This run uses the ASAP7 PDK with modified .lib files. The gates' delay, capacitance and power values were changed, so the results differ from those of the original ASAP7. The other PDK files (.lef, .gds, wire RC) are unchanged.

**src/rtl/mem_bus_arbiter.sv**
```systemverilog
// Round-robin arbiter sharing one DDR4 DIMM bus among N requesters, one burst per grant.
// Define MEM_ARB_TIMEOUT_EN to add a watchdog that releases an owner stalled without beats.
module mem_bus_arbiter #(
  parameter int N           = 2,
  parameter int PADDR_BITS  = 19,
  parameter int BURST_BEATS = 8,
  parameter int TURN_CYCLES = 2,
  parameter int TIMEOUT     = 64
) (
  input  logic                    clk_in,
  input  logic                    rst_N_in,
  input  logic [N-1:0]            req_valid_in,
  input  logic [N*PADDR_BITS-1:0] req_addr_in,
  input  logic [N-1:0]            req_valid_out_in,
  input  logic [N-1:0]            req_ready_out_in,
  output logic [N-1:0]            grant_out,
  output logic [N-1:0]            req_valid_in_out,
  output logic [N-1:0]            req_ready_in_out,
  output logic [PADDR_BITS-1:0]   mem_bus_addr_out,
  output logic                    mem_bus_valid_out,
  output logic                    mem_bus_ready_out,
  input  logic                    mem_bus_valid_in,
  input  logic                    mem_bus_ready_in,
  output logic                    busy_out,
  output logic                    timeout_out
);

  localparam int PTR_W = (N > 1) ? $clog2(N) : 1;
  localparam int CNT_W = (BURST_BEATS > 1) ? $clog2(BURST_BEATS) : 1;
  localparam int TRN_W = (TURN_CYCLES > 1) ? $clog2(TURN_CYCLES) : 1;
  localparam logic [CNT_W-1:0] LAST_BEAT = CNT_W'(BURST_BEATS - 1);
  localparam logic [TRN_W-1:0] LAST_TURN = TRN_W'((TURN_CYCLES > 0) ? (TURN_CYCLES - 1) : 0);
  localparam logic [PTR_W:0]   N_EXT     = (PTR_W + 1)'(N);

  if (N < 2 || BURST_BEATS < 1 || TURN_CYCLES < 0 || TIMEOUT < 1) begin : g_param_check
    $error("mem_bus_arbiter: illegal parameter set");
  end

  typedef enum logic [1:0] {
    ST_IDLE  = 2'd0,
    ST_GRANT = 2'd1,
    ST_TURN  = 2'd2
  } state_t;

  state_t            state_r;
  logic [N-1:0]      grant_r;
  logic [PTR_W-1:0]  owner_r;
  logic [PTR_W-1:0]  rr_ptr_r;
  logic [CNT_W-1:0]  beat_cnt_r;
  logic [TRN_W-1:0]  turn_cnt_r;
  logic              busy_r;

  logic [PTR_W:0]    arb_sum_s;
  logic [PTR_W-1:0]  winner_s;
  logic [PTR_W-1:0]  next_ptr_s;
  logic [N-1:0]      grant_nxt_s;
  logic              gnt_act_s;
  logic              own_req_s;
  logic              own_vo_s;
  logic              own_ro_s;
  logic [PADDR_BITS-1:0] own_addr_s;
  logic              beat_s;
  logic              last_s;
  logic              wd_fire_s;
  logic              release_s;

  // Round-robin pick: scan downward so the lowest offset from rr_ptr wins last.
  always_comb begin
    winner_s  = '0;
    arb_sum_s = '0;
    for (int i = N - 1; i >= 0; i--) begin
      arb_sum_s = {1'b0, rr_ptr_r} + (PTR_W + 1)'(i);
      arb_sum_s = (arb_sum_s >= N_EXT) ? (arb_sum_s - N_EXT) : arb_sum_s;
      winner_s  = req_valid_in[arb_sum_s[PTR_W-1:0]] ? arb_sum_s[PTR_W-1:0] : winner_s;
    end
  end

  // One-hot form of the arbitration winner.
  always_comb begin
    grant_nxt_s           = '0;
    grant_nxt_s[winner_s] = 1'b1;
  end

  assign next_ptr_s = (winner_s == PTR_W'(N - 1)) ? '0 : (winner_s + PTR_W'(1));

  assign gnt_act_s  = (state_r == ST_GRANT);
  assign own_req_s  = req_valid_in[owner_r];
  assign own_vo_s   = req_valid_out_in[owner_r];
  assign own_ro_s   = req_ready_out_in[owner_r];
  assign own_addr_s = req_addr_in[owner_r*PADDR_BITS +: PADDR_BITS];

  assign beat_s    = (mem_bus_valid_in & own_ro_s) | (own_vo_s & mem_bus_ready_in);
  assign last_s    = beat_s & (beat_cnt_r == LAST_BEAT);
  assign release_s = ~own_req_s | last_s | wd_fire_s;

  // The handshake path stays combinational so a beat completes in the cycle it is offered;
  // every term is gated by the registered grant, so reset clears it at once.
  assign grant_out         = grant_r;
  assign busy_out          = busy_r;
  assign mem_bus_addr_out  = gnt_act_s ? own_addr_s : '0;
  assign mem_bus_valid_out = gnt_act_s & own_vo_s;
  assign mem_bus_ready_out = gnt_act_s & own_ro_s;
  assign req_valid_in_out  = grant_r & {N{mem_bus_valid_in}};
  assign req_ready_in_out  = grant_r & {N{mem_bus_ready_in}};

  // Ownership FSM: arbitrate in IDLE, count burst beats in GRANT, hold the bus quiet in TURN.
  always_ff @(posedge clk_in or negedge rst_N_in) begin
    if (!rst_N_in) begin
      state_r    <= ST_IDLE;
      grant_r    <= '0;
      owner_r    <= '0;
      rr_ptr_r   <= '0;
      beat_cnt_r <= '0;
      turn_cnt_r <= '0;
      busy_r     <= 1'b0;
    end else begin
      case (state_r)
        ST_IDLE: begin
          if (|req_valid_in) begin
            state_r    <= ST_GRANT;
            busy_r     <= 1'b1;
            grant_r    <= grant_nxt_s;
            owner_r    <= winner_s;
            rr_ptr_r   <= next_ptr_s;
            beat_cnt_r <= '0;
          end
        end
        ST_GRANT: begin
          if (release_s) begin
            grant_r    <= '0;
            beat_cnt_r <= '0;
            turn_cnt_r <= '0;
            if (TURN_CYCLES == 0) begin
              state_r <= ST_IDLE;
              busy_r  <= 1'b0;
            end else begin
              state_r <= ST_TURN;
            end
          end else if (beat_s) begin
            beat_cnt_r <= (beat_cnt_r == LAST_BEAT) ? beat_cnt_r : (beat_cnt_r + CNT_W'(1));
          end
        end
        ST_TURN: begin
          if (turn_cnt_r == LAST_TURN) begin
            state_r    <= ST_IDLE;
            busy_r     <= 1'b0;
            turn_cnt_r <= '0;
          end else begin
            turn_cnt_r <= turn_cnt_r + TRN_W'(1);
          end
        end
        default: begin
          state_r    <= ST_IDLE;
          grant_r    <= '0;
          busy_r     <= 1'b0;
          beat_cnt_r <= '0;
          turn_cnt_r <= '0;
        end
      endcase
    end
  end

`ifdef MEM_ARB_TIMEOUT_EN
  localparam int WD_W = (TIMEOUT > 1) ? $clog2(TIMEOUT) : 1;
  localparam logic [WD_W-1:0] WD_LAST = WD_W'(TIMEOUT - 1);

  logic [WD_W-1:0] wd_cnt_r;
  logic            timeout_r;

  // An abort takes precedence, so the watchdog only fires while the owner still requests.
  assign wd_fire_s   = gnt_act_s & own_req_s & ~beat_s & (wd_cnt_r == WD_LAST);
  assign timeout_out = timeout_r;

  // Watchdog over consecutive beat-less GRANT cycles and its one-cycle release pulse.
  always_ff @(posedge clk_in or negedge rst_N_in) begin
    if (!rst_N_in) begin
      wd_cnt_r  <= '0;
      timeout_r <= 1'b0;
    end else begin
      timeout_r <= wd_fire_s;
      if (gnt_act_s && !release_s && !beat_s) begin
        wd_cnt_r <= wd_cnt_r + WD_W'(1);
      end else begin
        wd_cnt_r <= '0;
      end
    end
  end
`else
  assign wd_fire_s   = 1'b0;
  assign timeout_out = 1'b0;
`endif

endmodule

```
**config.mk**
```make
export PLATFORM = asap7
export DESIGN_NAME = mem_bus_arbiter
export DESIGN_NICKNAME = d
export VERILOG_FILES = /design/src/rtl/mem_bus_arbiter.sv
export SDC_FILE = /design/constraint.sdc
export NUM_CORES = 1
export LEC_CHECK = 0
export ABC_AREA = 1
export ABC_CLOCK_PERIOD_IN_PS = 140
export BC_NLDM_LIB_FILES = /design/modified/asap7sc7p5t_AO_RVT_FF_nldm_211120.lib /design/modified/asap7sc7p5t_INVBUF_RVT_FF_nldm_220122.lib /design/modified/asap7sc7p5t_OA_RVT_FF_nldm_211120.lib /design/modified/asap7sc7p5t_SIMPLE_RVT_FF_nldm_211120.lib /design/modified/asap7sc7p5t_SEQ_RVT_FF_nldm_220123.lib
export BUFFER_PORTS_ARGS = -buffer_cell BUFx2_ASAP7_75t_R
export CAP_MARGIN = 20
export CORE_ASPECT_RATIO = 0.6
export CORE_MARGIN = 2.5
export CORE_UTILIZATION = 42
export CORNER = BC
export CTS_BUF_LIST = BUFx4_ASAP7_75t_R BUFx8_ASAP7_75t_R
export DETAILED_ROUTE_END_ITERATION = 12
export GPL_TIMING_DRIVEN = 0
export HOLD_SLACK_MARGIN = 12.0
export PLACE_DENSITY = 0.91
export SYNTH_ARGS = -nofsm -noshare
export SYNTH_HDL_FRONTEND = slang
export SYNTH_SLANG_ARGS = --single-unit
```
**constraint.sdc**
```tcl
# times in ps, capacitances in fF
create_clock -name clk_in -period 140 [get_ports clk_in]
set_input_delay 0 -clock clk_in [delete_from_list [all_inputs] [get_ports clk_in]]
set_output_delay 0 -clock clk_in [all_outputs]
set_load 1 [all_outputs]
```
**asap7_excerpts/config.mk**
```make
# Excerpt of asap7/config.mk
# The design's config.mk overrides what is set with ?=.
export DONT_USE_CELLS          = *x1p*_ASAP7* *xp*_ASAP7*
export DONT_USE_CELLS          += SDF* ICG*
export IO_PLACER_H             ?= M4
export IO_PLACER_V             ?= M5
export MIN_ROUTING_LAYER       ?= M2
export MIN_CLK_ROUTING_LAYER   ?= M4
export MAX_ROUTING_LAYER       ?= M7
```
**asap7_excerpts/tech.lef**
```lef
# Excerpt of asap7/lef/asap7_tech_1x_201209.lef
LAYER M2
  TYPE ROUTING ;
  DIRECTION HORIZONTAL ;
  WIDTH 0.018 ;
  PITCH 0.045 0.036 ;
END M2
LAYER M3
  TYPE ROUTING ;
  DIRECTION VERTICAL ;
  PITCH 0.036 ;
  WIDTH 0.018 ;
END M3
LAYER M4
  TYPE ROUTING ;
  DIRECTION HORIZONTAL ;
  PITCH 0.048 ;
  WIDTH 0.024 ;
END M4
LAYER M5
  TYPE ROUTING ;
  DIRECTION VERTICAL ;
  PITCH 0.048 ;
  WIDTH 0.024 ;
END M5
LAYER M6
  TYPE ROUTING ;
  DIRECTION HORIZONTAL ;
  PITCH 0.064 ;
  WIDTH 0.032 ;
END M6
LAYER M7
  TYPE ROUTING ;
  DIRECTION VERTICAL ;
  PITCH 0.064 ;
  WIDTH 0.032 ;
  TYPE ROUTING ;
  DIRECTION VERTICAL ;
END M7
# Excerpt of asap7/lef/asap7sc7p5t_28_R_1x_220121a.lef
SITE asap7sc7p5t
  CLASS CORE ;
  SIZE 0.054 BY 0.270 ;
END asap7sc7p5t
```
**asap7_excerpts/setRC.tcl**
```tcl
# Excerpt of asap7/setRC.tcl
# kohm/um and fF/um, for estimates until the routed wires are extracted.
set_layer_rc -layer M2 -resistance 4.62311E-02 -capacitance 1.84542E-01
set_layer_rc -layer M3 -resistance 3.63251E-02 -capacitance 1.53955E-01
set_layer_rc -layer M4 -resistance 2.03083E-02 -capacitance 1.89434E-01
set_layer_rc -layer M5 -resistance 1.93005E-02 -capacitance 1.71593E-01
set_layer_rc -layer M6 -resistance 1.18619E-02 -capacitance 1.76146E-01
set_layer_rc -layer M7 -resistance 1.25311E-02 -capacitance 1.47030E-01
set_wire_rc -signal -resistance 3.23151E-02 -capacitance 1.73323E-01
set_wire_rc -clock -resistance 5.13971E-02 -capacitance 1.44549E-01
```
**asap7_excerpts/modified/cells.lib**
```liberty
/* modified .lib (not the original values) */
/* Excerpt of the modified library that the flow read. It holds, for a selection of cell families,
   the type with the most instances after synthesis of the first run. It also covers part of the
   worst setup path after layout of the first run. Some of that path's arcs have their delay table,
   with only the index points near the path's slews and loads. Where several tables fit an arc's
   edges, the slowest sets its delay; tables that set no delay on this path are left out. The other
   tables are samples, cut to their first index points. All files have the units and conditions of
   the first. Everything else is left out. */
/* /design/modified/asap7sc7p5t_AO_RVT_FF_nldm_211120.lib (modified) */
library (asap7sc7p5t_AO_RVT_FF_nldm_211120) {
  delay_model : table_lookup;
  capacitive_load_unit (1,ff);
  leakage_power_unit : "1pW";
  time_unit : "1ps";
  voltage_unit : "1V";
  input_threshold_pct_fall : 50;
  input_threshold_pct_rise : 50;
  nom_voltage : 0.77;
  output_threshold_pct_fall : 50;
  output_threshold_pct_rise : 50;
  slew_lower_threshold_pct_fall : 10;
  slew_lower_threshold_pct_rise : 10;
  slew_upper_threshold_pct_fall : 90;
  slew_upper_threshold_pct_rise : 90;
  lu_table_template (delay_template_7x7_x1) {
    variable_1 : input_net_transition;
    variable_2 : total_output_net_capacitance;
  }
  cell (AO21x1_ASAP7_75t_R) {
    area : 0.08748;
    leakage_power () {
      value : 43.468;
    }
    pin (Y) {
      direction : output;
      function : "(A1 * A2) + (B)";
      timing () {
        related_pin : "A1";
        timing_sense : positive_unate;
        timing_type : combinational;
        cell_rise (delay_template_7x7_x1) {
          index_1 ("5, 10");
          index_2 ("0.72, 1.44");
          values ( \
            "15.3819, 18.2195", \
            "16.4771, 19.3194" \
          );
        }
      }
    }
    pin (A1) {
      direction : input;
      capacitance : 0.81221;
      rise_capacitance : 0.81221;
      fall_capacitance : 0.801192;
    }
    pin (A2) {
      direction : input;
      capacitance : 0.830767;
      rise_capacitance : 0.830767;
      fall_capacitance : 0.830541;
    }
    pin (B) {
      direction : input;
      capacitance : 0.831147;
      rise_capacitance : 0.821132;
      fall_capacitance : 0.831147;
    }
  }
}
/* /design/modified/asap7sc7p5t_INVBUF_RVT_FF_nldm_220122.lib (modified) */
library (asap7sc7p5t_INVBUF_RVT_FF_nldm_211120) {
  lu_table_template (delay_template_7x7_x1) {
    variable_1 : input_net_transition;
    variable_2 : total_output_net_capacitance;
  }
  power_lut_template (power_template_7x7_x1) {
    variable_1 : input_transition_time;
    variable_2 : total_output_net_capacitance;
  }
  cell (BUFx2_ASAP7_75t_R) {
    area : 0.0729;
    leakage_power () {
      value : 44.3591;
    }
    pin (Y) {
      direction : output;
      function : "A";
      timing () {
        related_pin : "A";
        timing_sense : positive_unate;
        timing_type : combinational;
        cell_rise (delay_template_7x7_x1) {
          index_1 ("5, 10, 20");
          index_2 ("1.44, 2.88, 5.76");
          values ( \
            "11.293, 13.3283, 16.9373", \
            "12.65, 14.6801, 18.2912", \
            "15.0548, 17.0722, 20.6742" \
          );
        }
      }
    }
    pin (A) {
      direction : input;
      capacitance : 0.646287;
      rise_capacitance : 0.646287;
      fall_capacitance : 0.645911;
    }
  }
  cell (INVx1_ASAP7_75t_R) {
    area : 0.04374;
    leakage_power () {
      value : 17.2866;
    }
    pin (Y) {
      direction : output;
      function : "!A";
      timing () {
        related_pin : "A";
        timing_sense : negative_unate;
        timing_type : combinational;
        cell_rise (delay_template_7x7_x1) {
          index_1 ("5, 10");
          index_2 ("0.72, 1.44, 2.88");
          values ( \
            "4.63325, 6.39499, 9.84474", \
            "5.95176, 7.89517, 11.3294" \
          );
        }
      }
      internal_power () {
        related_pin : "A";
        rise_power (power_template_7x7_x1) {
          index_1 ("5, 10, 20");
          index_2 ("0.72, 1.44, 2.88");
          values ( \
            "0.159236, 0.163999, 0.167906", \
            "0.153317, 0.156183, 0.159084", \
            "0.155385, 0.156505, 0.157439" \
          );
        }
      }
    }
    pin (A) {
      direction : input;
      capacitance : 0.69739;
      rise_capacitance : 0.697352;
      fall_capacitance : 0.69739;
    }
  }
}
/* /design/modified/asap7sc7p5t_OA_RVT_FF_nldm_211120.lib (modified) */
library (asap7sc7p5t_OA_RVT_FF_nldm_211120) {
  lu_table_template (delay_template_7x7_x1) {
    variable_1 : input_net_transition;
    variable_2 : total_output_net_capacitance;
  }
  power_lut_template (power_template_7x7_x1) {
    variable_1 : input_transition_time;
    variable_2 : total_output_net_capacitance;
  }
  cell (OA21x2_ASAP7_75t_R) {
    area : 0.10206;
    pin (Y) {
      direction : output;
      function : "(A1 * B) + (A2 * B)";
      timing () {
        related_pin : "B";
        timing_sense : positive_unate;
        timing_type : combinational;
        when : "(A1 * !A2)";
        cell_rise (delay_template_7x7_x1) {
          index_1 ("20, 40, 80");
          index_2 ("1.44, 2.88");
          values ( \
            "13.8201, 15.6784", \
            "15.8505, 17.7573", \
            "18.7728, 20.718" \
          );
        }
      }
    }
    pin (A1) {
      direction : input;
      capacitance : 0.599806;
      rise_capacitance : 0.591816;
      fall_capacitance : 0.599806;
    }
    pin (A2) {
      direction : input;
      capacitance : 0.629035;
      rise_capacitance : 0.629035;
      fall_capacitance : 0.628968;
    }
    pin (B) {
      direction : input;
      capacitance : 0.617231;
      rise_capacitance : 0.617231;
      fall_capacitance : 0.610374;
    }
  }
  cell (OAI21x1_ASAP7_75t_R) {
    area : 0.11664;
    leakage_power () {
      value : 44.8716;
    }
    pin (Y) {
      direction : output;
      function : "(!A1 * !A2) + (!B)";
      timing () {
        related_pin : "B";
        timing_sense : negative_unate;
        timing_type : combinational;
        when : "(!A1 * A2)";
        cell_fall (delay_template_7x7_x1) {
          index_1 ("5, 10");
          index_2 ("0.72, 1.44, 2.88");
          values ( \
            "4.68297, 5.80199, 7.95058", \
            "5.6824, 6.83809, 8.97732" \
          );
        }
      }
      internal_power () {
        related_pin : "B";
        when : "(!A1 * A2)";
        rise_power (power_template_7x7_x1) {
          index_1 ("5, 10");
          index_2 ("0.72, 1.44");
          values ( \
            "0.349698, 0.35646", \
            "0.341597, 0.345677" \
          );
        }
      }
    }
    pin (A1) {
      direction : input;
      capacitance : 1.20203;
      rise_capacitance : 1.20203;
      fall_capacitance : 1.18817;
    }
    pin (A2) {
      direction : input;
      capacitance : 1.04655;
      rise_capacitance : 1.04528;
      fall_capacitance : 1.04655;
    }
    pin (B) {
      direction : input;
      capacitance : 1.33752;
      rise_capacitance : 1.33692;
      fall_capacitance : 1.33752;
    }
  }
}
/* /design/modified/asap7sc7p5t_SIMPLE_RVT_FF_nldm_211120.lib (modified) */
library (asap7sc7p5t_SIMPLE_RVT_FF_nldm_250407) {
  lu_table_template (delay_template_7x7) {
    variable_1 : input_net_transition;
    variable_2 : total_output_net_capacitance;
  }
  cell (NAND2x1_ASAP7_75t_R) {
    area : 0.08748;
    cell_leakage_power : 27.0184;
    leakage_power () {
      value : 27.0184;
    }
    pin (Y) {
      direction : output;
      function : "(!A) + (!B)";
      timing () {
        related_pin : "A";
        timing_sense : negative_unate;
        timing_type : combinational;
        cell_rise (delay_template_7x7) {
          index_1 ("5, 10, 20");
          index_2 ("0.72, 1.44");
          values ( \
            "8.14269, 10.2451", \
            "9.86368, 11.9786", \
            "12.909, 15.4254" \
          );
        }
      }
    }
    pin (A) {
      direction : input;
      capacitance : 1.35951;
      rise_capacitance : 1.35951;
      fall_capacitance : 1.31709;
    }
    pin (B) {
      direction : input;
      capacitance : 1.36149;
      rise_capacitance : 1.35946;
      fall_capacitance : 1.36149;
    }
  }
  cell (NOR2x1_ASAP7_75t_R) {
    area : 0.08748;
    cell_leakage_power : 17.4317;
    leakage_power () {
      value : 17.4317;
    }
    pin (Y) {
      direction : output;
      function : "(!A * !B)";
      timing () {
        related_pin : "A";
        timing_sense : negative_unate;
        timing_type : combinational;
        cell_rise (delay_template_7x7) {
          index_1 ("20, 40, 80");
          index_2 ("2.88, 5.76");
          values ( \
            "14.4283, 21.0877", \
            "17.5401, 25.122", \
            "21.8263, 31.056" \
          );
        }
      }
    }
    pin (A) {
      direction : input;
      capacitance : 1.42717;
      rise_capacitance : 1.3791;
      fall_capacitance : 1.42717;
    }
    pin (B) {
      direction : input;
      capacitance : 1.44649;
      rise_capacitance : 1.44649;
      fall_capacitance : 1.44392;
    }
  }
  cell (OR2x2_ASAP7_75t_R) {
    area : 0.08748;
    cell_leakage_power : 41.6516;
    leakage_power () {
      value : 41.6516;
    }
    pin (Y) {
      direction : output;
      function : "(A) + (B)";
      timing () {
        related_pin : "A";
        timing_sense : positive_unate;
        timing_type : combinational;
        cell_rise (delay_template_7x7) {
          index_1 ("5, 10");
          index_2 ("1.44, 2.88");
          values ( \
            "12.5697, 14.6423", \
            "13.9431, 16.0104" \
          );
        }
      }
    }
    pin (A) {
      direction : input;
      capacitance : 0.752096;
      rise_capacitance : 0.735579;
      fall_capacitance : 0.752096;
    }
    pin (B) {
      direction : input;
      capacitance : 0.749375;
      rise_capacitance : 0.749375;
      fall_capacitance : 0.748627;
    }
  }
  cell (TIEHIx1_ASAP7_75t_R) {
    area : 0.04374;
    cell_leakage_power : 0.458368;
    leakage_power () {
      value : 0.458368;
    }
    pin (H) {
      direction : output;
      function : "1";
    }
  }
  cell (XOR2x2_ASAP7_75t_R) {
    area : 0.16038;
    cell_leakage_power : 88.3232;
    leakage_power () {
      value : 88.3232;
    }
    pin (Y) {
      direction : output;
      function : "(A * !B) + (!A * B)";
      timing () {
        related_pin : "A";
        timing_sense : non_unate;
        timing_type : combinational;
        cell_rise (delay_template_7x7) {
          index_1 ("5, 10, 20");
          index_2 ("1.44, 2.88, 5.76");
          values ( \
            "27.6957, 30.7953, 36.0718", \
            "29.4549, 32.5595, 37.8349", \
            "32.5145, 35.6217, 40.9005" \
          );
        }
      }
    }
    pin (A) {
      direction : input;
      capacitance : 1.25474;
      rise_capacitance : 1.15759;
      fall_capacitance : 1.25474;
    }
    pin (B) {
      direction : input;
      capacitance : 1.36299;
      rise_capacitance : 1.36299;
      fall_capacitance : 1.35475;
    }
  }
}
/* /design/modified/asap7sc7p5t_SEQ_RVT_FF_nldm_220123.lib (modified) */
library (asap7sc7p5t_SEQ_RVT_FF_nldm_220123) {
  lu_table_template (delay_template_7x7) {
    variable_1 : input_net_transition;
    variable_2 : total_output_net_capacitance;
  }
  power_lut_template (passive_power_template_7x1) {
    variable_1 : input_transition_time;
  }
  cell (DFFASRHQNx1_ASAP7_75t_R) {
    area : 0.37908;
    leakage_power () {
      value : 70.5483;
    }
    pin (QN) {
      direction : output;
      function : "IQN";
      timing () {
        related_pin : "CLK";
        timing_sense : non_unate;
        timing_type : rising_edge;
        cell_fall (delay_template_7x7) {
          index_1 ("10, 20");
          index_2 ("2.88, 5.76");
          values ( \
            "43.465, 52.1324", \
            "45.9892, 54.657" \
          );
        }
      }
    }
    pin (CLK) {
      direction : input;
      capacitance : 0.49812;
      rise_capacitance : 0.49812;
      fall_capacitance : 0.497928;
      internal_power () {
        when : "(!D * !RESETN * !SETN * !QN)";
        rise_power (passive_power_template_7x1) {
          index_1 ("5, 10, 20");
          values ( \
            "0.38133, 0.375812, 0.370468" \
          );
        }
      }
    }
    pin (D) {
      direction : input;
      capacitance : 0.617195;
      rise_capacitance : 0.617195;
      fall_capacitance : 0.614306;
    }
    pin (RESETN) {
      direction : input;
      capacitance : 0.79488;
      rise_capacitance : 0.79488;
      fall_capacitance : 0.7923;
    }
    pin (SETN) {
      direction : input;
      capacitance : 1.15282;
      rise_capacitance : 1.15049;
      fall_capacitance : 1.15282;
    }
    ff (IQN,IQNN) {
      clear : "!SETN";
      clocked_on : "CLK";
      next_state : "!D";
      preset : "!RESETN";
    }
  }
}
```
Results with the modified .lib:
# After elaboration in Yosys (flattened, before gate mapping)
# Index checks and enable logic that the tools add are counted.
# classes
n_reduce_logical,9
add_sub_neg,6
muxes,36
bitwise_logic,13
eq_ne,8
magnitude_cmp,7
shift,1
multipliers,1
# ops
op,count
38-bit by 7-bit indexed part select with 19-bit output,1
1-bit two-way mux,20
19-bit two-way mux,1
3-bit two-way mux,4
2-bit case mux with 3 select lines,2
2-bit two-way mux,5
3-bit case mux with 3 select lines,1
3-bit AND reduction,3
1-bit by 2-bit less-than comparator with 1-bit output (second input constant),4
1-bit by 5-bit multiplier with 6-bit output (second input constant),1
1-bit case mux with 3 select lines,2
1-bit bitwise AND,5
2-bit bitwise AND,2
2-bit inequality test (second input constant),2
1-bit inverter,4
2-bit AND reduction,2
4-bit AND reduction,1
3-bit by 1-bit adder with 3-bit output (second input constant),1
3-bit == test (second input constant),1
3-bit by 1-bit inequality test with 1-bit output (second input constant),1
3-bit by 2-bit inequality test with 1-bit output (second input constant),1
1-bit adder (second input constant),2
1-bit by 1-bit adder with 2-bit output (second input constant),1
2-bit by 1-bit == test with 1-bit output (second input constant),1
other kinds (11),13
# totals
regBits,11
in_bits,48

# Depth between registers and ports, before layout
# Gate-level depths: netlist of the first run.
# logic_depth
ltp_word,13
mapped_depth,9

# Worst setup path after synthesis of the first run
# Ideal clock, no wire load.
# synth_path
path_kind,reg2reg
start,register state_r[0]
end,register grant_r[0] (netlist: grant_out[0])
slack_ps,-1.3
path_stages_with_launch,8
t_arrival_ps,127.8
cell_sequence,DFFASRHQNx1 NOR2x1 OAI21x1 INVx2 OAI21x1 OAI21x1 NOR2x1 OAI21x1
# synth_between
elab_chain_len,3
# synth_lines
element,line_no,source
from (decl),45,state_t state_r;
from (signal assigned),109,state_r <= ST_IDLE;
from (signal assigned),120,state_r <= ST_GRANT;
from (signal assigned),134,state_r <= ST_IDLE;
"2-bit by 1-bit == test with 1-bit output, or another cell as far along",117,case (state_r)
"2-bit by 1-bit inequality test with 1-bit output (no line), or another cell as far along",--,
3-bit AND reduction (no line),--,
to (signal assigned),122,grant_r <= grant_nxt_s;
to (decl),46,logic [N-1:0] grant_r;
# Parallel ways exist; a longest one is shown, timed or not.
# A chain may end at the register's enable or synchronous reset.

# Worst setup path in the final report of the first run
# layout_path
start,register state_r[0]
end,output port mem_bus_addr_out[16]
# layout_between
elab_chain_len,2
# layout_lines
element,line_no,source
2-bit by 1-bit == test with 1-bit output,86,assign gnt_act_s = (state_r == ST_GRANT);
19-bit two-way mux,100,assign mem_bus_addr_out = gnt_act_s ? own_addr_s : '0;
to (decl),19,"output logic [PADDR_BITS-1:0] mem_bus_addr_out,"
# Every way passes these cells.

# Cells and area after synthesis of the first run, for the excerpt's cell types
# synth_cell_usage
cell,count,total_area_um2
OAI21x1,42,4.899
INVx1,42,1.837
OA21x2,20,2.041
NOR2x1,14,1.225
DFFASRHQNx1,11,4.170
BUFx2,7,0.510
NAND2x1,6,0.525
OR2x2,4,0.350
XOR2x2,1,0.160
AO21x1,1,0.087
TIEHIx1,1,0.044
types not in the excerpt (7),10,1.108
all cells,159,16.957

# Slew, load and delay along the final worst setup path of the first run
# Extracted parasitics: loads include the wires, and delays are computed at the effective capacitance, not at the whole load.
# layout_path_start
path_kind,reg2out
launch_clk_at_ps,31.9
# layout_arcs
cell,arc,edges,wire_delay_in_ps,in_slew_ps,load_fF,arc_delay_ps
DFFASRHQNx1,CLK -> QN,rise -> fall,0.0,11.1,4.94,49.8
NOR2x1,A -> Y,fall -> rise,0.4,34.9,3.52,18.2
BUFx3,A -> Y,rise -> rise,0.4,24.7,9.85,21.1
OA21x2,B -> Y,rise -> rise,2.3,22.6,1.45,14.1
OAI21x1,B -> Y,rise -> fall,0.1,6.6,0.78,5.1
INVx1,A -> Y,fall -> rise,0.1,6.0,0.75,5.0
BUFx2,A -> Y,rise -> rise,0.1,6.0,1.48,11.6
# layout_capture
t_arrival_ps,160.1
required_ps,140.0
slack_ps,-20.1

Results with the modified .lib:
==> impl_summary.txt, run 1 <==
----------------------------------------------------
[Layout]
  Signed area change from the synthesized netlist to the final layout ... 57.3%
  Count of fill cells added during filler insertion ... 220
  Count of placed standard cells in the final layout, fillers left out ... 306
  Summed area of non-filler cells in the final layout ... 26.7 um2
  Number of nets in the finished design ... 321
  Number of antenna cells inserted ... 0
  Share of layout cells above drive strength 1 ... 53.3%

[Timing]
  Max Slew Vio Count ... 0
  Final Cycle Share ... 114%
  Transition time of the tightest slew-check pin ... 40.4 ps
  Final hold viol count ... 0
  Unrepaired setup endpoints after global routing ... true
  Final worst setup slack ... -20.1 ps
  Period minus WS final ... 160 ps
  Maximum clock rate ... 6.25 GHz
  Number of setup violations in the final report ... 29
  Setup total negative slack ... -458 ps
  Post-route clock skew ... 1.26 ps
  Slew headroom ... 87.4%

[Drt]
  Post-DRT Antenna Nets ... 0
  Count of routing violations after the opening detailed-route iteration ... 43
  Via count ... 1657
  WL M4 ... 87 um
  Detailed Routing Iterations Pass 1 ... 3
  Routed length per instance ... 1.94 um
  Routed M2 length ... 174 um
  M3 layer wire length in the routed design ... 256 um
  DRC violation count after routing ... 0
  Total length of routed wires ... 594 um
  Vias per std cell ... 5.42

[Setup path]
  Reg2Reg Capture Point ... grant_out[0]
  Depth of the worst register-to-register path ... 8
  Kind of end point of the critical path ... output port
  Launch point of the worst path ... state_r[0]
  Critical path fanouts, max ... 10
  Arrival time of data at the critical path endpoint ... 160 ps
  Required time at the worst-slack endpoint ... 140 ps
  Startpoint class of the critical path ... register
  Startpoint of the worst register-to-register path ... state_r[0]
  R2r setup slk ... -18 ps
  Worst setup path endpoint ... mem_bus_addr_out[16]
  Classification of the worst setup path ... register to output port

[CTS]
  Maximum clock path buffer count ... 2
  Clock root buffer ... BUFx4_ASAP7_75t_R
  TritonCTS clock tree ... built
  Total clock buffers created by CTS ... 3
  Count of clock tree sinks ... 11
  Clk Latency, worst-skew pair ... 32 ps
  Clock transition at the register clock pins on the worst setup and hold paths after CTS ... 11 ps
  Number of H-tree branching levels ... 1

[Outcome]
  Violated checks ... negative setup slack
  Outcome ... finished with violations

[GRT]
  Combined global-route utilization of all metal layers ... 5.35%
  M2 capacity usage during global routing ... 8.13%
  Maximum number of pins on one net before global-route repair ... 12
  M4 layer usage reported by global route ... 4.73%
  Overall overflow remaining after global route ... 0
  Peak-usage layer in the global routing report ... M3
  Number of global-route vias before repair ... 1736
  Wire length of the first global-routing pass ... 886 um
  M3 track utilization from global routing ... 9.99%

[Place]
  Area after detailed placement ... 23.9 um2
  Port bufs ... 75
  Detailed placer's ending HPWL ... 498 um
  Placer Congestion ... 0.550
  Post-placement cell count ... 278

[Run]
  Number of max-cap violations ... 0

[Hold path]
  Path type of the worst min-delay path ... input port to register
  Min-Delay Path Depth ... 7

[Floorplanning]
  Area of the core ... 37.4 um2
  DIE HEIGHT ... 9.92 um
  Initial Util ... 45.3%
  Number of top-level pins ... 77
  Number of placement rows ... 17
  Horizontal extent of the die ... 13.2 um
  Area enclosed by the die boundary ... 131 um2

[Synthesis]
  Synthesis-stage register bit count ... 11
  Number of distinct standard cells referenced by the synthesized netlist ... 18
  Mean Syn Cell Area ... 0.107 um2
  Synthesis warning total ... 1
  Sequential element share of the synthesized area ... 24.6%
  Post-synthesis instance area ... 17.0 um2
  Cells after synthesis ... 159

[Power and ir drop]
  Reported leakage power ... 0.00705 uW
  Peak ir drop on the vdd network ... 11700 uV
  Power per cell area ... 52900 nW/um2
  Pwr Total ... 1410 uW

----------------------------------------------------
[flip-flops by register name (all words and copies together), names as in the netlist]
| signal | cells |
|---|---|
| turn_cnt_r | 1 |
| busy_out | 1 |
| state_r | 2 |
| grant_out | 2 |
| beat_cnt_r | 3 |
| owner_r | 1 |
| rr_ptr_r | 1 |
[report_power, final]
group | leakage, uW | switching [uW] | internal [uW]
logic | 0.00647 | 608 | 456
registers | 0.000450 | 57.7 | 199
clock network | 0.000134 | 44.4 | 44.7
[synthesized netlist by cell type]
library cell | number | area share (%)
OAI21x1_ASAP7_75t_R | 42 | 29
BUFx3_ASAP7_75t_R | 1 | 0.52
NAND2x1_ASAP7_75t_R | 6 | 3.1
DFFASRHQNx1_ASAP7_75t_R | 11 | 25
INVx2_ASAP7_75t_R | 2 | 0.69
TIELOx1_ASAP7_75t_R | 1 | 0.26
TIEHIx1_ASAP7_75t_R | 1 | 0.26
NAND3x1_ASAP7_75t_R | 1 | 0.95
BUFx2_ASAP7_75t_R | 7 | 3.0
NOR2x1_ASAP7_75t_R | 14 | 7.2
AO21x1_ASAP7_75t_R | 1 | 0.52
XOR2x2_ASAP7_75t_R | 1 | 0.95
OR2x2_ASAP7_75t_R | 4 | 2.1
NOR2x2_ASAP7_75t_R | 3 | 2.6
INVx6_ASAP7_75t_R | 1 | 0.69
INVx1_ASAP7_75t_R | 42 | 11
OA21x2_ASAP7_75t_R | 20 | 12
BUFx6f_ASAP7_75t_R | 1 | 0.86
[metrics by stage]
stage	utilization, %	setup WS [ps]	hold WS [ps]
2_1_floorplan	-	-1.35	-15.2
3_3_place_gp	63.7	-9.26	5.06
3_5_place_dp	63.7	-10.4	5.14
5_1_grt	71.3	-25.1	15.6
4_1_cts	70.3	-18.7	14.0
6_report	71.3	-20.1	13.9
[metal layers]
layer,up-vias,share of wire (%)
M1,698,-
M2,798,29
M3,105,43
M4,54,15
M5,2,13
M6,0,0
M7,-,0
[layout by cell type (no fill, tap or decap)]
cell type	Yosys	layout
NAND3x1_ASAP7_75t_R	1	1
OR2x2_ASAP7_75t_R	4	4
BUFx3_ASAP7_75t_R	1	21
NAND2x1_ASAP7_75t_R	6	6
NOR2x2_ASAP7_75t_R	3	4
TIELOx1_ASAP7_75t_R	1	1
NOR2x1_ASAP7_75t_R	14	13
INVx2_ASAP7_75t_R	2	4
BUFx2_ASAP7_75t_R	7	83
AO21x1_ASAP7_75t_R	1	1
XOR2x2_ASAP7_75t_R	1	1
INVx1_ASAP7_75t_R	42	41
INVx6_ASAP7_75t_R	1	1
BUFx12f_ASAP7_75t_R	0	1
TIEHIx1_ASAP7_75t_R	1	11
OA21x2_ASAP7_75t_R	20	20
BUFx6f_ASAP7_75t_R	1	3
BUFx4_ASAP7_75t_R	0	3
OAI21x1_ASAP7_75t_R	42	42
DFFASRHQNx1_ASAP7_75t_R	11	11
[layout make-up]
cell class                 count  area [um2]  area share, %
buffer                         9        1.02           3.83
clock buffer                   3       0.306           1.15
clock inverter                 1      0.0583          0.219
inverter                      45        2.08           7.82
sequential                    11        4.17           15.6
tap                           34       0.991           3.72
multi-input combinational     92        9.94           37.3
tie                           12       0.525           1.97
timing repair buffer          99        7.57           28.4
[worst min-delay path by stage]
| stage | start | to | slack (ps) |
|---|---|---|---|
| global route | req_valid_out_in[1] | state_r[0] | 16 |
| finish | req_valid_out_in[1] | state_r[0] | 14 |
| global placement | rst_N_in | beat_cnt_r[2] | 5 |
| floorplan | rst_N_in | beat_cnt_r[0] | -15 |
| detailed placement | rst_N_in | grant_out[1] | 5 |
| CTS | req_valid_out_in[1] | state_r[0] | 14 |
[critical path, stage by stage, from the launching register on]
cell	delay, ps
DFFASRHQNx1_ASAP7_75t_R	50
NOR2x1_ASAP7_75t_R	18
BUFx3_ASAP7_75t_R	21
OA21x2_ASAP7_75t_R	14
OAI21x1_ASAP7_75t_R	5
INVx1_ASAP7_75t_R	5
BUFx2_ASAP7_75t_R	12
[kinds of logic (layout without fill, tap and decap cells)]
logic type	count (synthesis)	in the layout	share of synthesized area, %
compound gates	63	63	41.4
buf+inv	54	157	16.6
simple gates	28	28	15.9
flops	11	11	24.6
other cells	2	12	0.516
xor+xnor	1	1	0.946
[timing repair]
item,CTS,global route
endpoints found under the setup margin,29,32
setup buffers,5,3
hold endpoints to repair,22,0
hold buffers,16,0
resized for setup,19,3
pin swaps,7,3
Power figures use the tool's default switching activity.
==> run 2, diff against run 1 <==
--- a/config.mk
+++ b/config.mk
@@ -5,14 +5,13 @@
 export SDC_FILE = /design/constraint.sdc
 export NUM_CORES = 1
 export LEC_CHECK = 0
-export ABC_AREA = 1
 export ABC_CLOCK_PERIOD_IN_PS = 140
 export BC_NLDM_LIB_FILES = /design/modified/asap7sc7p5t_AO_RVT_FF_nldm_211120.lib /design/modified/asap7sc7p5t_INVBUF_RVT_FF_nldm_220122.lib /design/modified/asap7sc7p5t_OA_RVT_FF_nldm_211120.lib /design/modified/asap7sc7p5t_SIMPLE_RVT_FF_nldm_211120.lib /design/modified/asap7sc7p5t_SEQ_RVT_FF_nldm_220123.lib
 export BUFFER_PORTS_ARGS = -buffer_cell BUFx2_ASAP7_75t_R
 export CAP_MARGIN = 20
 export CORE_ASPECT_RATIO = 0.6
 export CORE_MARGIN = 2.5
-export CORE_UTILIZATION = 42
+export CORE_UTILIZATION = 41
 export CORNER = BC
 export CTS_BUF_LIST = BUFx4_ASAP7_75t_R BUFx8_ASAP7_75t_R
 export DETAILED_ROUTE_END_ITERATION = 12
Results with the modified .lib:
==> run 2 against run 1 <==
Compared with the run above:
- the flow still finishes with violations (negative setup slack)
- wire length shrank 8.2%
- total power shrank 11%
- critical endpoint is now grant_out[0]
- via count fell by 1.7%
- global-route usage fell by 0.21 points
==> impl_summary.txt, run 2 <==
----------------------------------------------------
[Outcome]
  Outcome ... finished with violations (unchanged)
  Violated checks ... negative setup slack (unchanged)

[Setup path]
  Classification of the worst setup path ... register to register (was register to output port)
  Startpoint class of the critical path ... register (unchanged)
  Startpoint of the worst register-to-register path ... owner_r (was state_r[0])
  Depth of the worst register-to-register path ... 6 (was 8)
  Required time at the worst-slack endpoint ... 159 ps (was 140 ps)
  Arrival time of data at the critical path endpoint ... 195 ps (was 160 ps)
  Reg2Reg Capture Point ... grant_out[0] (unchanged)
  R2r setup slk ... -36 ps (was -18 ps)
  Critical path fanouts, max ... 6 (was 10)
  Kind of end point of the critical path ... register (was output port)

[Floorplanning]
  Area enclosed by the die boundary ... 127 um2 (was 131 um2)
  Initial Util ... 45.7% (was 45.3%)
  Number of placement rows ... 16 (was 17)
  Number of top-level pins ... 77 (unchanged)
  DIE HEIGHT ... 9.77 um (was 9.92 um)
  Horizontal extent of the die ... 13.0 um (was 13.2 um)
  Area of the core ... 34.1 um2 (was 37.4 um2)

[Hold path]
  Path type of the worst min-delay path ... input port to register (unchanged)
  Worst hold path startpoint ... req_valid_in[1] (was req_valid_out_in[1])
  Capture endpoint of the worst hold path ... beat_cnt_r[2] (was state_r[0])
  Min-Delay Path Depth ... 4 (was 7)

[Layout]
  Number of nets in the finished design ... 291 (was 321)
  Summed area of non-filler cells in the final layout ... 24.4 um2 (was 26.7 um2)
  Number of flip-flops under the largest register name ... 3 (unchanged)
  Largest register by flop count ... beat_cnt_r (unchanged)
  Most frequent cells in the layout ... 86 x BUFx2_ASAP7_75t_R, 45 x AND2x2_ASAP7_75t_R, 28 x AO21x1_ASAP7_75t_R (was 83 x BUFx2_ASAP7_75t_R, 42 x OAI21x1_ASAP7_75t_R, 41 x INVx1_ASAP7_75t_R)
  Number of antenna cells inserted ... 0 (unchanged)
  Count of fill cells added during filler insertion ... 189 (was 220)
  Leading cell type in the layout, fill and taps excluded ... BUFx2_ASAP7_75t_R (unchanged)
  Final core utilization ... 71.7% (was 71.3%)
  Share of layout cells above drive strength 1 ... 69.4% (was 53.3%)
  Signed area change from the synthesized netlist to the final layout ... 57.1% (was 57.3%)
  Count of placed standard cells in the final layout, fillers left out ... 274 (was 306)

[Synthesis]
  Most area-consuming cells after synthesis ... AND2x2_ASAP7_75t_R 28%, DFFASRHQNx1_ASAP7_75t_R 27%, AO21x1_ASAP7_75t_R 16%, OA21x2_ASAP7_75t_R 5.9%, BUFx2_ASAP7_75t_R 3.7% (was OAI21x1_ASAP7_75t_R 29%, DFFASRHQNx1_ASAP7_75t_R 25%, OA21x2_ASAP7_75t_R 12%, INVx1_ASAP7_75t_R 11%, NOR2x1_ASAP7_75t_R 7.2%)
  Synthesis-stage register bit count ... 11 (unchanged)
  Post-synth top area share ... 27.6% (was 28.9%)
  Post-synthesis instance area ... 15.6 um2 (was 17.0 um2)
  Area leader, netlist ... AND2x2_ASAP7_75t_R (was OAI21x1_ASAP7_75t_R)
  Number of distinct standard cells referenced by the synthesized netlist ... 23 (was 18)
  Most instantiated library cell after synthesis ... AND2x2_ASAP7_75t_R
  Cells after synthesis ... 138 (was 159)
  Synthesis warning total ... 1 (unchanged)
  Mean Syn Cell Area ... 0.113 um2 (was 0.107 um2)
  Async set-reset flop share out of synthesis ... 100% (unchanged)
  Commonest register cell after synthesis ... DFFASRHQNx1_ASAP7_75t_R (unchanged)
  Sequential element share of the synthesized area ... 26.8% (was 24.6%)
  Leading cell types by count after synthesis ... 49 x AND2x2_ASAP7_75t_R, 28 x AO21x1_ASAP7_75t_R, 11 x DFFASRHQNx1_ASAP7_75t_R, 9 x OA21x2_ASAP7_75t_R (was 42 x INVx1_ASAP7_75t_R, 42 x OAI21x1_ASAP7_75t_R, 20 x OA21x2_ASAP7_75t_R, 14 x NOR2x1_ASAP7_75t_R, 11 x DFFASRHQNx1_ASAP7_75t_R)

[Drt]
  Routed length per instance ... 1.99 um (was 1.94 um)
  Via count ... 1629 (was 1657)
  DRC violation count after routing ... 0 (unchanged)
  Total length of routed wires ... 545 um (was 594 um)
  Count of routing violations after the opening detailed-route iteration ... 28 (was 43)
  Post-DRT Antenna Nets ... 0 (unchanged)
  Vias per std cell ... 5.95 (was 5.42)
  Detailed Routing Iterations Pass 1 ... 3 (unchanged)

[Power and ir drop]
  Sw Pwr ... 532 uW (was 710 uW)
  Reported leakage power ... 0.00831 uW (was 0.00705 uW)
  Clk pwr share ... 7.8% (was 6.3%)
  Power per cell area ... 51200 nW/um2 (was 52900 nW/um2)
  Net Sw Frac ... 42.5% (was 50.3%)
  Proportion of power drawn by flip-flops and latches ... 19.6% (was 18.2%)
  Internal portion of total power ... 719 uW (was 700 uW)
  Power share of the combinational group ... 72.6% (was 75.5%)
  Peak ir drop on the vdd network ... 12500 uV (was 11700 uV)

[CTS]
  Clk Latency, worst-skew pair ... 32 ps (about the same)
  Count of clock tree sinks ... 11 (unchanged)
  Total clock buffers created by CTS ... 3 (unchanged)
  Number of H-tree branching levels ... 1 (unchanged)
  Clock transition at the register clock pins on the worst setup and hold paths after CTS ... 10 ps (was 11 ps)
  TritonCTS clock tree ... built (unchanged)
  Maximum clock path buffer count ... 2 (unchanged)
  Clock root buffer ... BUFx4_ASAP7_75t_R (unchanged)

[Timing]
  Max Slew Vio Count ... 0 (unchanged)
  Smallest hold slack ... 12.6 ps (was 13.9 ps)
  Number of setup violations in the final report ... 29 (unchanged)
  Final hold viol count ... 0 (unchanged)
  Transition time of the tightest slew-check pin ... 37.6 ps (was 40.4 ps)
  Post-route clock skew ... 1.14 ps (was 1.26 ps)
  Maximum clock rate ... 5.68 GHz (was 6.25 GHz)
  Final Cycle Share ... 126% (was 114%)
  Slew headroom ... 88.2% (was 87.4%)
  Unrepaired setup endpoints after global routing ... true (unchanged)
  Period minus WS final ... 176 ps (was 160 ps)
  Final worst setup slack ... -36.0 ps (was -20.1 ps)

[GRT]
  M3 track utilization from global routing ... 8.18% (was 9.99%)
  M4 layer usage reported by global route ... 4.68% (was 4.73%)
  Wire length of the first global-routing pass ... 805 um (was 886 um)
  Overall overflow remaining after global route ... 0 (unchanged)
  Maximum number of pins on one net before global-route repair ... 12 (unchanged)
  Number of global-route vias before repair ... 1550 (was 1736)
  Combined global-route utilization of all metal layers ... 5.14% (was 5.35%)
  Peak-usage layer in the global routing report ... M3 (unchanged)
  M2 capacity usage during global routing ... 7.72% (was 8.13%)

[Place]
  Post-Place Worst Slack ... -34.4 ps (was -10.4 ps)
  Port bufs ... 75 (unchanged)
  Post-placement cell count ... 255 (was 278)
  Placer Congestion ... 0.533 (was 0.550)
  Area after detailed placement ... 22.5 um2 (was 23.9 um2)
  Detailed placer's ending HPWL ... 474 um (was 498 um)

[Run]
  Number of max-cap violations ... 0 (unchanged)

----------------------------------------------------
-- run 2: cell types whose count changed after synthesis, moves of 2 or more --
cell | previous run | this run
AND2x2_ASAP7_75t_R | 0 | 49
AND3x1_ASAP7_75t_R | 0 | 2
AO21x1_ASAP7_75t_R | 1 | 28
AO21x2_ASAP7_75t_R | 0 | 3
INVx1_ASAP7_75t_R | 42 | 8
INVx2_ASAP7_75t_R | 2 | 0
NOR2x1_ASAP7_75t_R | 14 | 1
NOR2x2_ASAP7_75t_R | 3 | 0
OA21x2_ASAP7_75t_R | 20 | 9
OAI21x1_ASAP7_75t_R | 42 | 2
OR2x2_ASAP7_75t_R | 4 | 1
-- run 2: power groups by stage --
stage	Sequential (uW)	Combinational (uW)	Clock, uW
finish	245	909	97.3
floorplan	255	638	0
detailed placement	261	826	0
CTS	245	899	98.0
global placement	260	817	0
global route	248	949	102
-- run 2: layout make-up --
type	instances	area, um2	share of cell area [%]
Inverter	8	0.365	1.49
Sequential cell	11	4.17	17.1
Buffer	8	0.787	3.22
Clock buffer	4	0.408	1.67
Tie cell	12	0.525	2.15
Tap cell	32	0.933	3.82
Multi-Input combinational cell	109	10.6	43.4
Timing Repair Buffer	90	6.65	27.2
-- run 2: worst max-delay path, cell delays in order, from the launching register on --
cell and delay [ps]:
DFFASRHQNx1_ASAP7_75t_R 38, BUFx3_ASAP7_75t_R 17, AND2x4_ASAP7_75t_R 16, AO21x2_ASAP7_75t_R 27
AOI22x1_ASAP7_75t_R 23, OA21x2_ASAP7_75t_R 21, AO21x2_ASAP7_75t_R 20
-- run 2: kinds of logic after synthesis --
| family | count (synthesis) | share of synthesized area (%) |
|---|---|---|
| buf+inv | 16 | 6.00 |
| other cells | 2 | 0.562 |
| simple gates | 60 | 33.8 |
| flops | 11 | 26.8 |
| compound gates | 49 | 32.8 |
-- run 2: worst max-delay path by stage --
stage / startpoint / end
6_report: owner_r / grant_out[0]
3_5_place_dp: owner_r / grant_out[0]
4_1_cts: owner_r / grant_out[0]
2_1_floorplan: owner_r / grant_out[0]
5_1_grt: owner_r / grant_out[0]
3_3_place_gp: owner_r / grant_out[0]
-- run 2: through the flow --
stage	TNS [ps]	total power, uW
4_1_cts	-876	1240
5_1_grt	-1060	1300
6_report	-906	1250
2_1_floorplan	-164	893
3_5_place_dp	-480	1090
3_3_place_gp	-474	1080
-- run 2: metal layers --
metal,up-vias,routed length (um)
M4,82,85
M1,653,-
M3,125,202
M7,-,0
M6,4,0
M5,4,113
M2,761,143
-- run 2: what timing repair did --
| action | CTS | global route |
|---|---|---|
| hold buffers | 11 | 0 |
| setup buffers | 3 | 1 |
| resized for setup | 7 | 4 |
| endpoints found under the setup margin | 29 | 29 |
| hold endpoints to repair | 18 | 0 |
| pin swaps | 3 | 7 |
